### src/rtl/uart_framer_if.sv
// Control-side bundle of the UART framer: received frame with status pulses,
// and the response frame with its start/busy/done handshake.
`timescale 1ns/1ps
interface uart_framer_if #(
    parameter int RX_BYTES = 2,
    parameter int TX_BYTES = 3
) ();
    logic [8*RX_BYTES-1:0] rxFrame;
    logic                  rxValid;
    logic [1:0]            rxErr;
    logic                  rxErrValid;
    logic [8*TX_BYTES-1:0] txFrame;
    logic                  txStart;
    logic                  txBusy;
    logic                  txDone;

    modport master (
        input  rxFrame, rxValid, rxErr, rxErrValid, txBusy, txDone,
        output txFrame, txStart
    );
    modport slave (
        output rxFrame, rxValid, rxErr, rxErrValid, txBusy, txDone,
        input  txFrame, txStart
    );
endinterface

### src/rtl/uart_framer.sv
// Fixed-length multi-byte UART framer: 16x-oversampled receiver with frame
// assembly and error reporting, plus a back-to-back multi-byte transmitter.
`timescale 1ns/1ps
module uart_framer #(
    parameter int CLK_HZ       = 50_000_000,
    parameter int BAUD         = 9600,
    parameter int OVERSAMPLE   = 16,
    parameter int RX_BYTES     = 2,
    parameter int TX_BYTES     = 3,
    parameter int PARITY       = 0,
    parameter int TIMEOUT_BITS = 20
) (
    input  logic         clk,
    input  logic         rst_n,
    input  logic         serialIn,
    output logic         serialOut,
    uart_framer_if.slave bus
);

    localparam int DIV      = CLK_HZ / (BAUD * OVERSAMPLE);
    localparam int DIV_W    = (DIV > 1) ? $clog2(DIV) : 1;
    localparam int OS_W     = $clog2(OVERSAMPLE);
    localparam int TO_TICKS = TIMEOUT_BITS * OVERSAMPLE;
    localparam int TO_W     = (TO_TICKS > 1) ? $clog2(TO_TICKS) : 1;
    localparam int RXI_W    = (RX_BYTES > 1) ? $clog2(RX_BYTES) : 1;
    localparam int TXI_W    = (TX_BYTES > 1) ? $clog2(TX_BYTES) : 1;

    localparam logic [1:0] ERR_FRAME   = 2'b01;
    localparam logic [1:0] ERR_PARITY  = 2'b10;
    localparam logic [1:0] ERR_TIMEOUT = 2'b11;

    typedef enum logic [2:0] {S_IDLE, S_START, S_DATA, S_PARITY, S_STOP} state_t;

    function automatic logic parity_bit(input logic [7:0] d);
        return (^d) ^ (PARITY == 2);
    endfunction

    // ---------------- receiver ----------------
    state_t                rx_state_q;
    logic                  sync1_q, sync2_q;
    logic [DIV_W-1:0]      rx_div_q;
    logic [OS_W-1:0]       rx_os_q;
    logic [2:0]            rx_bit_q;
    logic [7:0]            rx_shift_q;
    logic                  rx_par_q;
    logic [RXI_W-1:0]      rx_idx_q;
    logic [TO_W-1:0]       rx_idle_q;
    logic [8*RX_BYTES-1:0] rx_buf_q, rx_buf_d;
    logic [8*RX_BYTES-1:0] rxFrame_q;
    logic                  rxValid_q;
    logic [1:0]            rxErr_q;
    logic                  rxErrValid_q;

    logic rx_tick, rx_mid, rx_end;
    assign rx_tick = (rx_div_q == DIV_W'(DIV - 1));
    assign rx_mid  = rx_tick && (rx_os_q == OS_W'(OVERSAMPLE/2 - 1));
    assign rx_end  = rx_tick && (rx_os_q == OS_W'(OVERSAMPLE - 1));

    always_comb begin
        rx_buf_d                   = rx_buf_q;
        rx_buf_d[8*rx_idx_q +: 8]  = rx_shift_q;
    end

    always_ff @(posedge clk or negedge rst_n) begin
        if (!rst_n) begin
            sync1_q      <= 1'b1;
            sync2_q      <= 1'b1;
            rx_state_q   <= S_IDLE;
            rx_div_q     <= '0;
            rx_os_q      <= '0;
            rx_bit_q     <= '0;
            rx_shift_q   <= '0;
            rx_par_q     <= 1'b0;
            rx_idx_q     <= '0;
            rx_idle_q    <= '0;
            rx_buf_q     <= '0;
            rxFrame_q    <= '0;
            rxValid_q    <= 1'b0;
            rxErr_q      <= 2'b00;
            rxErrValid_q <= 1'b0;
        end else begin
            sync1_q      <= serialIn;
            sync2_q      <= sync1_q;
            rxValid_q    <= 1'b0;
            rxErrValid_q <= 1'b0;
            rx_div_q     <= rx_tick ? '0 : rx_div_q + 1'b1;
            if (rx_tick)
                rx_os_q <= rx_end ? '0 : rx_os_q + 1'b1;

            case (rx_state_q)
                S_IDLE: begin
                    if (!sync2_q) begin
                        rx_state_q <= S_START;
                        rx_div_q   <= '0;
                        rx_os_q    <= '0;
                        rx_idle_q  <= '0;
                    end else if (rx_idx_q != '0 && rx_tick) begin
                        // A stalled partial frame is dropped after a quiet period.
                        if (rx_idle_q == TO_W'(TO_TICKS - 1)) begin
                            rx_idle_q    <= '0;
                            rx_idx_q     <= '0;
                            rxErr_q      <= ERR_TIMEOUT;
                            rxErrValid_q <= 1'b1;
                        end else begin
                            rx_idle_q <= rx_idle_q + 1'b1;
                        end
                    end
                end
                S_START: begin
                    if (rx_mid) begin
                        rx_os_q <= '0;
                        if (!sync2_q) begin
                            rx_state_q <= S_DATA;
                            rx_bit_q   <= '0;
                        end else begin
                            rx_state_q <= S_IDLE;
                        end
                    end
                end
                S_DATA: begin
                    if (rx_end) begin
                        rx_shift_q <= {sync2_q, rx_shift_q[7:1]};
                        rx_bit_q   <= rx_bit_q + 1'b1;
                        if (rx_bit_q == 3'd7)
                            rx_state_q <= (PARITY != 0) ? S_PARITY : S_STOP;
                    end
                end
                S_PARITY: begin
                    if (rx_end) begin
                        rx_par_q   <= sync2_q;
                        rx_state_q <= S_STOP;
                    end
                end
                S_STOP: begin
                    if (rx_end) begin
                        rx_state_q <= S_IDLE;
                        if (!sync2_q || (PARITY != 0 && rx_par_q != parity_bit(rx_shift_q))) begin
                            rxErr_q      <= !sync2_q ? ERR_FRAME : ERR_PARITY;
                            rxErrValid_q <= 1'b1;
                            rx_idx_q     <= '0;
                        end else if (rx_idx_q == RXI_W'(RX_BYTES - 1)) begin
                            rxFrame_q <= rx_buf_d;
                            rxValid_q <= 1'b1;
                            rx_idx_q  <= '0;
                        end else begin
                            rx_buf_q <= rx_buf_d;
                            rx_idx_q <= rx_idx_q + 1'b1;
                        end
                    end
                end
                default: rx_state_q <= S_IDLE;
            endcase
        end
    end

    // ---------------- transmitter ----------------
    state_t                tx_state_q;
    logic [DIV_W-1:0]      tx_div_q;
    logic [OS_W-1:0]       tx_os_q;
    logic [2:0]            tx_bit_q;
    logic [TXI_W-1:0]      tx_idx_q;
    logic [8*TX_BYTES-1:0] tx_frame_q;
    logic                  serialOut_q;
    logic                  txBusy_q;
    logic                  txDone_q;

    logic       tx_tick, tx_end;
    logic [7:0] tx_byte;
    assign tx_tick = (tx_div_q == DIV_W'(DIV - 1));
    assign tx_end  = tx_tick && (tx_os_q == OS_W'(OVERSAMPLE - 1));
    assign tx_byte = tx_frame_q[8*tx_idx_q +: 8];

    always_ff @(posedge clk or negedge rst_n) begin
        if (!rst_n) begin
            tx_state_q  <= S_IDLE;
            tx_div_q    <= '0;
            tx_os_q     <= '0;
            tx_bit_q    <= '0;
            tx_idx_q    <= '0;
            tx_frame_q  <= '0;
            serialOut_q <= 1'b1;
            txBusy_q    <= 1'b0;
            txDone_q    <= 1'b0;
        end else begin
            txDone_q <= 1'b0;
            if (tx_state_q != S_IDLE) begin
                tx_div_q <= tx_tick ? '0 : tx_div_q + 1'b1;
                if (tx_tick)
                    tx_os_q <= tx_end ? '0 : tx_os_q + 1'b1;
            end

            case (tx_state_q)
                S_IDLE: begin
                    if (bus.txStart) begin
                        tx_frame_q  <= bus.txFrame;
                        tx_state_q  <= S_START;
                        tx_div_q    <= '0;
                        tx_os_q     <= '0;
                        tx_idx_q    <= '0;
                        serialOut_q <= 1'b0;
                        txBusy_q    <= 1'b1;
                    end
                end
                S_START: begin
                    if (tx_end) begin
                        tx_state_q  <= S_DATA;
                        tx_bit_q    <= '0;
                        serialOut_q <= tx_byte[0];
                    end
                end
                S_DATA: begin
                    if (tx_end) begin
                        if (tx_bit_q == 3'd7) begin
                            tx_state_q  <= (PARITY != 0) ? S_PARITY : S_STOP;
                            serialOut_q <= (PARITY != 0) ? parity_bit(tx_byte) : 1'b1;
                        end else begin
                            tx_bit_q    <= tx_bit_q + 1'b1;
                            serialOut_q <= tx_byte[tx_bit_q + 3'd1];
                        end
                    end
                end
                S_PARITY: begin
                    if (tx_end) begin
                        tx_state_q  <= S_STOP;
                        serialOut_q <= 1'b1;
                    end
                end
                S_STOP: begin
                    if (tx_end) begin
                        // Next byte's start bit follows the stop bit with no gap.
                        if (tx_idx_q == TXI_W'(TX_BYTES - 1)) begin
                            tx_state_q <= S_IDLE;
                            txBusy_q   <= 1'b0;
                            txDone_q   <= 1'b1;
                        end else begin
                            tx_idx_q    <= tx_idx_q + 1'b1;
                            tx_state_q  <= S_START;
                            serialOut_q <= 1'b0;
                        end
                    end
                end
                default: tx_state_q <= S_IDLE;
            endcase
        end
    end

    assign serialOut      = serialOut_q;
    assign bus.rxFrame    = rxFrame_q;
    assign bus.rxValid    = rxValid_q;
    assign bus.rxErr      = rxErr_q;
    assign bus.rxErrValid = rxErrValid_q;
    assign bus.txBusy     = txBusy_q;
    assign bus.txDone     = txDone_q;

endmodule

### src/flat_wrapper.sv
// flat-port wrapper written by rule: the top's interface ports become plain ports
module uart_framer_flat 
#(
    parameter int CLK_HZ       = 50_000_000,
    parameter int BAUD         = 9600,
    parameter int OVERSAMPLE   = 16,
    parameter int RX_BYTES     = 2,
    parameter int TX_BYTES     = 3,
    parameter int PARITY       = 0,
    parameter int TIMEOUT_BITS = 20
)
  (clk, rst_n, serialIn, serialOut, bus_rxFrame, bus_rxValid, bus_rxErr, bus_rxErrValid, bus_txBusy, bus_txDone, bus_txFrame, bus_txStart);
  uart_framer_if #(.RX_BYTES(RX_BYTES), .TX_BYTES(TX_BYTES)) bus_i ();
  input  logic clk;
  input  logic rst_n;
  input  logic serialIn;
  output logic serialOut;
  output wire logic [$bits(bus_i.rxFrame)-1:0] bus_rxFrame;
  output wire logic [$bits(bus_i.rxValid)-1:0] bus_rxValid;
  output wire logic [$bits(bus_i.rxErr)-1:0] bus_rxErr;
  output wire logic [$bits(bus_i.rxErrValid)-1:0] bus_rxErrValid;
  output wire logic [$bits(bus_i.txBusy)-1:0] bus_txBusy;
  output wire logic [$bits(bus_i.txDone)-1:0] bus_txDone;
  input wire logic [$bits(bus_i.txFrame)-1:0] bus_txFrame;
  input wire logic [$bits(bus_i.txStart)-1:0] bus_txStart;
  assign bus_rxFrame = bus_i.rxFrame;
  assign bus_rxValid = bus_i.rxValid;
  assign bus_rxErr = bus_i.rxErr;
  assign bus_rxErrValid = bus_i.rxErrValid;
  assign bus_txBusy = bus_i.txBusy;
  assign bus_txDone = bus_i.txDone;
  assign bus_i.txFrame = bus_txFrame;
  assign bus_i.txStart = bus_txStart;
  uart_framer #(.CLK_HZ(CLK_HZ), .BAUD(BAUD), .OVERSAMPLE(OVERSAMPLE), .RX_BYTES(RX_BYTES), .TX_BYTES(TX_BYTES), .PARITY(PARITY), .TIMEOUT_BITS(TIMEOUT_BITS)) u_core (.clk(clk), .rst_n(rst_n), .serialIn(serialIn), .serialOut(serialOut), .bus(bus_i));
endmodule
### config.mk
export PLATFORM = asap7
export DESIGN_NAME = uart_framer_flat
export DESIGN_NICKNAME = d
export VERILOG_FILES = /design/src/rtl/uart_framer_if.sv /design/src/rtl/uart_framer.sv /design/src/flat_wrapper.sv
export SDC_FILE = /design/constraint.sdc
export NUM_CORES = 1
export LEC_CHECK = 0
export BUFFER_PORTS_ARGS = -buffer_cell BUFx2_ASAP7_75t_R
export CAP_MARGIN = 20
export CORE_MARGIN = 1
export CORE_UTILIZATION = 54
export CORNER = TC
export DETAILED_ROUTE_END_ITERATION = 10
export PLACE_DENSITY = 0.77
export SETUP_SLACK_MARGIN = 5.0
export SYNTH_ARGS = -nofsm -noshare
export SYNTH_HDL_FRONTEND = slang
export SYNTH_SLANG_ARGS = --single-unit
### constraint.sdc
# times in ps, capacitances in fF
create_clock -name clk -period 280 [get_ports clk]
set_input_delay 28 -clock clk [delete_from_list [all_inputs] [get_ports clk]]
set_output_delay 28 -clock clk [all_outputs]
set_load 2 [all_outputs]
# Word-level counts from Yosys, hierarchy flattened
# Cells that the tools add are included.
# W data, S select, Z words.
# word_totals
ff_bits	123
input_bits	28
out_inout_bits	23
wordCells	191
# op_classes
n_addsub	10
order_cmp	1
n_eq_ne	38
n_shift	3
muxes	89
bitwise	1
reduce_logical	26
# ops
cell	count
$mux W9	10
$mux W3	18
$mux W4	9
$neg A4 Y34	1
$shift A8 B34 Y16 const A	1
$shiftx A8 B34 Y16	1
$mux W1	30
$pmux W3 S5	2
$ne A2 B1 Y1 const B	14
$add A9 B1 Y9 const B	3
$eq A9 B9 Y1 const B	3
$reduce_and A4 Y1	6
$shiftx A24 B6 Y8	1
$mux W2	9
$reduce_and A6 Y1	3
$bwmux W16	1
$ne A2 B2 Y1 const B	7
$eq A3 B2 Y1 const B	4
$eq A3 B3 Y1 const B	4
$pmux W3 S2	2
$add A4 B1 Y4 const B	2
$eq A4 B4 Y1 const B	2
$pmux W2 S2	2
$pmux W4 S2	1
other kinds (19)	32

# Depth between registers and ports, before layout
# Gate-level depths: netlist (run 1).
# depth
ltp_word	7
mapped_depth	9
mapped_depth_nobuf	6

# Least setup slack after synthesis (run 1)
# OpenSTA, ideal clock, no wires.
# synth_timing
kind	flip-flop to flip-flop
startpoint	register u_core.tx_os_q[1]
endpoint	register u_core.tx_idx_q[1]
setup_time_ps	28.0
arrival_time_ps	289.8
required_ps	252.0
path_slack_ps	-37.8
path_stages_with_launch	8
path_buffers	1
period_less_slack_ps	317.8
cell_sequence	DFFASRHQNx1 > OR3x1 > OR4x1 > OR5x1 > BUFx3 > OR4x1 > AO21x1 > OAI21x1
# synth_between
elab_chain_len	4
# synth_rtl
element	line_no	rtl
from (decl)	uart_framer.sv:159	logic [OS_W-1:0] tx_os_q;
from (signal assigned)	uart_framer.sv:189	tx_os_q <= tx_end ? '0 : tx_os_q + 1'b1;
$eq A4 B4 Y1	uart_framer.sv:170	assign tx_end = tx_tick && (tx_os_q == OS_W'(OVERSAMPLE - 1));
$logic_and A1 B1 Y1	uart_framer.sv:170	
$ne A2 B1 Y1 (no source line)	--	
$reduce_and A4 Y1 (no source line)	--	
to (signal assigned)	uart_framer.sv:236	tx_idx_q <= tx_idx_q + 1'b1;
to (decl)	uart_framer.sv:161	logic [TXI_W-1:0] tx_idx_q;
# Every way passes these cells.
# A chain may end at the register's enable or synchronous reset.

# Worst setup path after layout (run 1)
# layout_timing
startpoint	register u_core.rx_div_q[1]
endpoint	register u_core.rx_os_q[2]
# layout_between
elab_chain_len	6
word_cells_on_any_way	8
cone_classes	1 x eq/ne; 5 x mux; 2 x reduce/logical
# layout_rtl
element	line_no	rtl
from (decl)	uart_framer.sv:41	logic [DIV_W-1:0] rx_div_q;
from (signal assigned)	uart_framer.sv:86	rx_div_q <= rx_tick ? '0 : rx_div_q + 1'b1;
$eq A9 B9 Y1 *	uart_framer.sv:55	assign rx_tick = (rx_div_q == DIV_W'(DIV - 1));
$logic_and A1 B1 Y1	uart_framer.sv:57	assign rx_end = rx_tick && (rx_os_q == OS_W'(OVERSAMPLE - 1));
$mux W4	uart_framer.sv:88	rx_os_q <= rx_end ? '0 : rx_os_q + 1'b1;
$mux W4	uart_framer.sv:87	if (rx_tick)
$mux W4 (on tied branches)	uart_framer.sv:110, uart_framer.sv:92	
$pmux W4 S2 *	uart_framer.sv:90	case (rx_state_q)
to (signal assigned)	uart_framer.sv:88	
to (decl)	uart_framer.sv:42	logic [OS_W-1:0] rx_os_q;
# Every way passes the cells marked *; elsewhere a longest branch is shown, timed or not.

==> metrics.cfg, run 1 <==
[global_route]
grt_overflow_total = 0
grt_use_m2_pct = 22.9
m4_usage_pct = 2.46
grt_max_degree = 73
grt_usage_pct = 10.4
grt_pass1_vias = 6262
globalRoutem3Util_pct = 22.1
grt_first_pass_wirelength_mm = 2.88
busiest_layer = M2

[routing]
drc = 0
m3RoutedLength_um = 979
wl_mm = 1.84
wl_m2_um = 624
first_pass_iters = 4
vias = 6895
antenna_left = 0
first_iter_violations = 160
m4_length_um = 184
post_drt_wl_per_cell_um = 1.78
via_per_inst = 6.67

[critical_path]
cp-end-kind = flop
start_kind = flop
path_class = flop to flop
arrival_ps = 356
cp.required_ps = 345
worst-path-max-fanout = 7

[sta]
hold_viol_final = 0
fin_crit_ps = 291
setup_viol = 33
hold_slack_ps = 4.82
worst_pin_slew_ps = 157
report.final.slew_viol_count = 0
fin_ws_ps = -10.9
fin_skew_ps = 7.32
max-slew-margin-rel_pct = 50.8
rsz0062_at_grt = true
post-route-period-util_pct = 104
max_freq_ghz = 3.44

[power]
p_sw_share_pct = 28.2
p_int_w = 0.000908
leakage_nw = 105
seqPwrFrac_pct = 34.5
combPwrFrac_pct = 22.0
p_switching_w = 0.000357
ir_drop_uv = 4890
p_per_area_nw_per_um2 = 10700
clockPowerShare_pct = 43.5

[synth]
synth_compound_area_share_pct = 17.2
synth_cells = 602
syn_area_per_cell_sq_um = 0.145
synth_ff_type = DFFASRHQNx1
yosys.area_share.simple_pct = 24.7
synth_comb_area_leader = simple AND/OR/NAND/NOR gates
synth_common_cells = DFFASRHQNx1 (115), INVx1 (72), AO21x1 (53), NAND2x1 (51), AND3x1 (45)
synth_top_cell_by_area = DFFASRHQNx1
netlist_top_cells_area = DFFASRHQNx1 (50%), AO21x1 (5.3%), NAND2x1 (5.1%)
synth.top_cell.area_share_pct = 50.0
ys_ff_latch = 115
post-synth-top-count-cell = DFFASRHQNx1
yosys_warnings = 1
synthAdderAreaFrac_pct = 0
yosysSeqAreaShare_pct = 50.0
synthXorXnorAreaFrac_pct = 1.65
netlist_area_sq_um = 87.2
synth_cell_types = 36
synthArstFlopShare_pct = 100

[placed_design]
post-place-ws_ps = -12.5
placed_area_sq_um = 104
hpwlAfterDp_mm = 1.24
gp_congestion = 0.584
port_buffers = 50

[clocking]
tritoncts = built
insertion_delay_ps = 85
cts_sinks = 115
cts_max_path_buffers = 2
cts_buffers = 17
h-tree-depth = 4
clk_pin_slew_ps = 13
root_buffer = BUFx4

[layout]
final_util_pct = 75.0
fin_nets = 960
drive_above_1_share_pct = 38.4
post-route-cell-area_sq_um = 118
area_growth_pct = 35.0
n_fill_cell = 692
diodes = 0

[status]
violations = setup timing
status = complete, but fails checks

[floorplanning]
design.die.area_sq_um = 216
row_count = 46
ios = 51
start_util_pct = 55.6
die_x_um = 14.7
coreArea_sq_um = 157
fp.dieH_um = 14.7

[run]
drv_cap = 0

[hold_path]
hp-class = input pin to flop

[path summary, 6_finish.rpt]
| kind | start | end | slack, ps | cells after the start |
|---|---|---|---|---|
| setup / recovery | u_core.rx_div_q[1]$_DFF_PN0_ | u_core.rx_os_q[2]$_DFF_PN0_ | -11 | 7 |
| min in group asynchronous | rst_n | u_core.tx_bit_q[2]$_DFFE_PN0P_ | 7 | 5 |
| hold / removal | bus_txFrame[6] | u_core.tx_frame_q[6]$_DFFE_PN0P_ | 5 | 4 |
| hold reg to reg | u_core.sync1_q$_DFF_PN1_ | u_core.sync2_q$_DFF_PN1_ | 47 | 1 |
| setup reg to reg | u_core.rx_div_q[1]$_DFF_PN0_ | u_core.rx_os_q[2]$_DFF_PN0_ | -11 | 7 |
| max in group asynchronous | rst_n | u_core.sync1_q$_DFF_PN1_ | 181 | 5 |
[sequential cells by signal, summed over array words and instances, names as in the netlist]
register	count
u_core.serialOut	1
u_core.tx_idx_q	2
u_core.rx_buf_q	8
u_core.rx_idx_q	1
u_core.tx_bit_q	3
u_core.sync1_q	1
u_core.bus.rxErrValid	1
u_core.rx_shift_q	8
u_core.bus.rxErr	2
u_core.rx_div_q	9
u_core.tx_state_q	3
u_core.rx_idle_q	9
u_core.tx_div_q	9
u_core.tx_os_q	4
u_core.bus.txDone	1
u_core.sync2_q	1
u_core.bus.rxValid	1
u_core.rx_state_q	3
u_core.rx_bit_q	3
u_core.rx_os_q	4
u_core.bus.rxFrame	16
u_core.tx_frame_q	24
u_core.bus.txBusy	1
[stage by stage]
step	TNS [ps]	instances	power, W
after floorplan	-484	716	0.000616
after detailed placement	-139	910	0.000682
after global placement	-47.4	910	0.000679
after global routing	-457	1033	0.00130
after CTS	-43.5	1008	0.00125
final	-192	1033	0.00127
[metal layers]
metal  part of all wire (%)  vias up
M1                        -     2561
M2                       34     3794
M3                       53      485
M4                       10       55
M5                      2.6        0
M6                        0        0
M7                        0        -
[layout by cell type (no fill, tap or decap), drive strengths merged]
| master | count |
|---|---|
| AO33 | 2 |
| AOI22 | 1 |
| OR2 | 16 |
| INV | 74 |
| NOR3 | 5 |
| DFFASRHQN | 115 |
| OA211 | 9 |
| AOI21 | 22 |
| OR3 | 33 |
| XNOR2 | 3 |
| OAI21 | 13 |
| OR4 | 8 |
| NAND3 | 1 |
| NAND2 | 52 |
| TIEHI | 115 |
| AOI211 | 1 |
| OA21 | 35 |
| NOR2 | 38 |
| AND3 | 45 |
| AND5 | 3 |
| AO32 | 4 |
| BUF | 252 |
| AO21 | 53 |
| AND4 | 4 |
| XOR2 | 6 |
| OR5 | 5 |
| OAI22 | 2 |
| AND2 | 22 |
| AO221 | 2 |
[critical path, cell delays in order, from the launching register on]
cell	delay (ps)
DFFASRHQNx1	69
NAND2x1	14
OR5x1	46
BUFx6f	27
OR2x6	28
OR3x1	32
XOR2x2	36
AND2x2	19
[what timing repair did]
| action | CTS | global route |
|---|---|---|
| endpoints found under the setup margin | 51 | 78 |
| gates resized for setup | 8 | 24 |
| hold buffers | 66 | 12 |
| hold endpoints to repair | 55 | 12 |
| pin swaps | 16 | 27 |
| setup buffers | 4 | 9 |
| gates cloned | 0 | 4 |
[logic make-up (layout without fill, tap and decap cells)]
family	Yosys count	in the layout
simple gates	232	232
compound gates	144	144
other cells	1	115
buf+inv	101	326
flops	115	115
xor+xnor	9	9
[power groups by stage]
| stage | Clock, W | Combinational, W | Sequential [W] |
|---|---|---|---|
| global route | 0.000571 | 0.000291 | 0.000440 |
| finish | 0.000550 | 0.000278 | 0.000437 |
| CTS | 0.000554 | 0.000264 | 0.000436 |
| floorplan | 0 | 0.000176 | 0.000440 |
| detailed placement | 0 | 0.000240 | 0.000442 |
| global placement | 0 | 0.000237 | 0.000442 |
[layout make-up]
class,count,area (sq um),area share (%)
sequential,115,43.6,37.0
multi-input combinational,385,39.0,33.1
timing repair buffer,226,19.2,16.3
tie,115,5.03,4.27
clock buffer,26,4.96,4.21
inverter,72,3.15,2.67
tap,92,2.68,2.28
clock inverter,2,0.146,0.124
No activity file was read; power rests on OpenSTA's default activity.
==> run 2, diff against run 1 <==
--- a/config.mk
+++ b/config.mk
@@ -10,6 +10,7 @@
 export CORE_MARGIN = 1
 export CORE_UTILIZATION = 54
 export CORNER = TC
+export CTS_BUF_LIST = BUFx16f_ASAP7_75t_R
 export DETAILED_ROUTE_END_ITERATION = 10
 export PLACE_DENSITY = 0.77
 export SETUP_SLACK_MARGIN = 5.0
==> run 2 against run 1 <==
Net effect: die area unchanged; highest routed layer unchanged; non-clock buffer count down 52; via count down 3.9%; combinational power down 7.9%; the flow finishes with violations (hold timing, setup timing).
==> metrics.cfg, run 2 (synthesized netlist as in run 1, its figures left out) <==
[status]
status = complete, but fails checks
violations = hold timing, setup timing

[critical_path]
path_class = flop to flop
worst-path-max-fanout = 3  ; -4
start_kind = flop
cp-end-kind = flop
reg2reg_from = u_core.tx_os_q[0]$_DFF_PN0_
reg2reg_slack_ps = -13  ; -3 ps
cp.required_ps = 316  ; -29 ps
arrival_ps = 330  ; -26 ps
crit_start = u_core.tx_os_q[0]$_DFF_PN0_

[global_route]
grt_pass1_vias = 6148  ; -1.8%
grt_usage_pct = 10.3  ; -0.094 points
grt_first_pass_wirelength_mm = 2.85  ; -0.90%
grt_max_degree = 73  ; unchanged
grt_overflow_total = 0  ; unchanged

[layout]
post-route-cell-area_sq_um = 115  ; -2.1%
instances_no_fill = 981  ; -5.0%
diodes = 0  ; unchanged
largest_reg_flops = 24  ; unchanged
fin_nets = 908  ; -5.4%
drive_above_1_share_pct = 34.9  ; -3.5 points
area_growth_pct = 32.1
top_register = u_core.tx_frame_q
mostFrequentLayoutCells = DFFASRHQNx1 (115), TIEHIx1 (115), BUFx3 (78), BUFx2 (75), INVx1 (73)

[sta]
worst_pin_slew_ps = 146  ; -11.8 ps
fin_skew_ps = 15.9  ; +8.56 ps
fin_crit_ps = 293  ; +2.55 ps
setup_tns_ps = -190  ; +1.45 ps
report.final.slew_viol_count = 0  ; unchanged
post-route-period-util_pct = 105  ; +0.91 points
setup_viol = 31  ; -6.1%
hold_viol_final = 6  ; +6
hold_slack_ps = -1.67  ; -6.49 ps
rsz0062_at_grt = true
max-slew-margin-rel_pct = 54.5  ; +3.7 points
fin_ws_ps = -13.4  ; -2.55 ps
max_freq_ghz = 3.41  ; -0.87%

[routing]
drc = 0  ; unchanged
m4_length_um = 164  ; -11%
first_iter_violations = 201  ; +26%
wl_mm = 1.78  ; -3.1%
m3RoutedLength_um = 928  ; -5.2%
wl_m2_um = 632  ; +1.3%
via_per_inst = 6.75  ; +1.2%
antenna_left = 0  ; unchanged
post_drt_wl_per_cell_um = 1.81  ; +2.0%
vias = 6626  ; -3.9%
first_pass_iters = 4  ; unchanged

[power]
seqPwrFrac_pct = 32.6  ; -1.9 points
ir_drop_uv = 4520  ; -7.6%
p_per_area_nw_per_um2 = 11600  ; +8.2%
combPwrFrac_pct = 19.1  ; -2.9 points
p_int_w = 0.000955  ; +5.1%
p_sw_share_pct = 28.8  ; +0.54 points
finalPower_w = 0.00134  ; +5.9%
p_switching_w = 0.000385  ; +7.9%
clockPowerShare_pct = 48.3  ; +4.8 points
leakage_nw = 104  ; -1.2%

[floorplanning]
design.die.area_sq_um = 216  ; unchanged
coreArea_sq_um = 157  ; unchanged
ios = 51  ; unchanged
die_x_um = 14.7  ; unchanged
fp.dieH_um = 14.7  ; unchanged
row_count = 46  ; unchanged
start_util_pct = 55.6  ; unchanged

[clocking]
tritoncts = built
cts_max_path_buffers = 2  ; unchanged
cts_sinks = 115  ; unchanged
clk_pin_slew_ps = 11  ; -2 ps
cts_buffers = 17  ; unchanged
insertion_delay_ps = 69  ; -16 ps
root_buffer = BUFx16f
h-tree-depth = 4  ; unchanged

[placed_design]
port_buffers = 50  ; unchanged
post-place-ws_ps = -12.5  ; unchanged
gp_congestion = 0.584  ; unchanged
hpwlAfterDp_mm = 1.24  ; unchanged
place_inst = 910  ; unchanged
placed_area_sq_um = 104  ; unchanged

[hold_path]
hp-class = input pin to flop
hold_path.startpoint = bus_txFrame[1]

[run]
drv_cap = 0  ; unchanged

==> run 2: cell types whose count changed in the layout (fill, tap and decap cells not counted), moves of 2 or more <==
| cell | change |
|---|---|
| BUFx2 | -53 |
| BUFx10 | -20 |
| BUFx16f | +17 |
| INVx2 | +8 |
| BUFx8 | -4 |
| AND3x1 | -2 |
| AND3x4 | +2 |
| BUFx3 | -2 |
==> run 2: routing by layer <==
metal	share of wire [%]	vias up	global-route usage, %
M7	0	-	0
M6	0	0	0
M5	3.0	0	2.79
M4	9.2	62	2.87
M3	52	417	21.6
M2	36	3690	22.9
M1	-	2457	-
==> run 2: repair_timing <==
action | 4_1_cts | 5_1_grt
gates resized for setup | 8 | 27
pin swaps | 17 | 26
hold endpoints to repair | 46 | 0
gates cloned | 0 | 4
setup buffers | 4 | 9
hold buffers | 26 | 0
endpoints found under the setup margin | 48 | 71
==> run 2: path summary, 6_finish.rpt <==
kind	depth (start not counted)	endpoint
worst max-delay path	7	u_core.serialOut$_DFFE_PN1P_
worst min register to register	1	u_core.sync2_q$_DFF_PN1_
worst max register to register	7	u_core.serialOut$_DFFE_PN1P_
min in group asynchronous	4	u_core.sync2_q$_DFF_PN1_
worst min-delay path	3	u_core.tx_frame_q[1]$_DFFE_PN0P_
max in group asynchronous	5	u_core.bus.rxFrame[12]$_DFFE_PN0P_
==> run 2: final cells by class <==
type / count / area (sq um)
Sequential cell: 115 / 43.6
Clock inverter: 11 / 0.656
Clock buffer: 17 / 5.45
Tap cell: 92 / 2.68
Inverter: 72 / 3.15
Tie cell: 115 / 5.03
Timing Repair Buffer: 174 / 15.5
Multi-Input combinational cell: 385 / 39.2
Fill cell: 718 / 41.7
==> run 2: stage by stage <==
| stage | hold WS (ps) | utilization, % |
|---|---|---|
| floorplan | 1.33 | - |
| global placement | 33.7 | 66.3 |
| detailed placement | 33.5 | 66.3 |
| CTS | 3.14 | 71.8 |
| global route | -0.631 | 73.4 |
| finish | -1.67 | 73.4 |
==> run 2: critical path: stages (launching register included) <==
cell	delay, ps
DFFASRHQNx1	60
OR3x1	37
OR4x1	33
OR5x1	50
BUFx3	27
AOI21x1	18
OR3x1	22
OA21x2	22
==> run 2: power by group through the flow <==
stage                     Sequential [W]  Clock, W  Combinational [W]
after floorplan                 0.000440         0           0.000176
after global placement          0.000442         0           0.000237
after detailed placement        0.000442         0           0.000240
after CTS                       0.000438  0.000650           0.000247
after global routing            0.000441  0.000668           0.000268
final                           0.000437  0.000647           0.000256
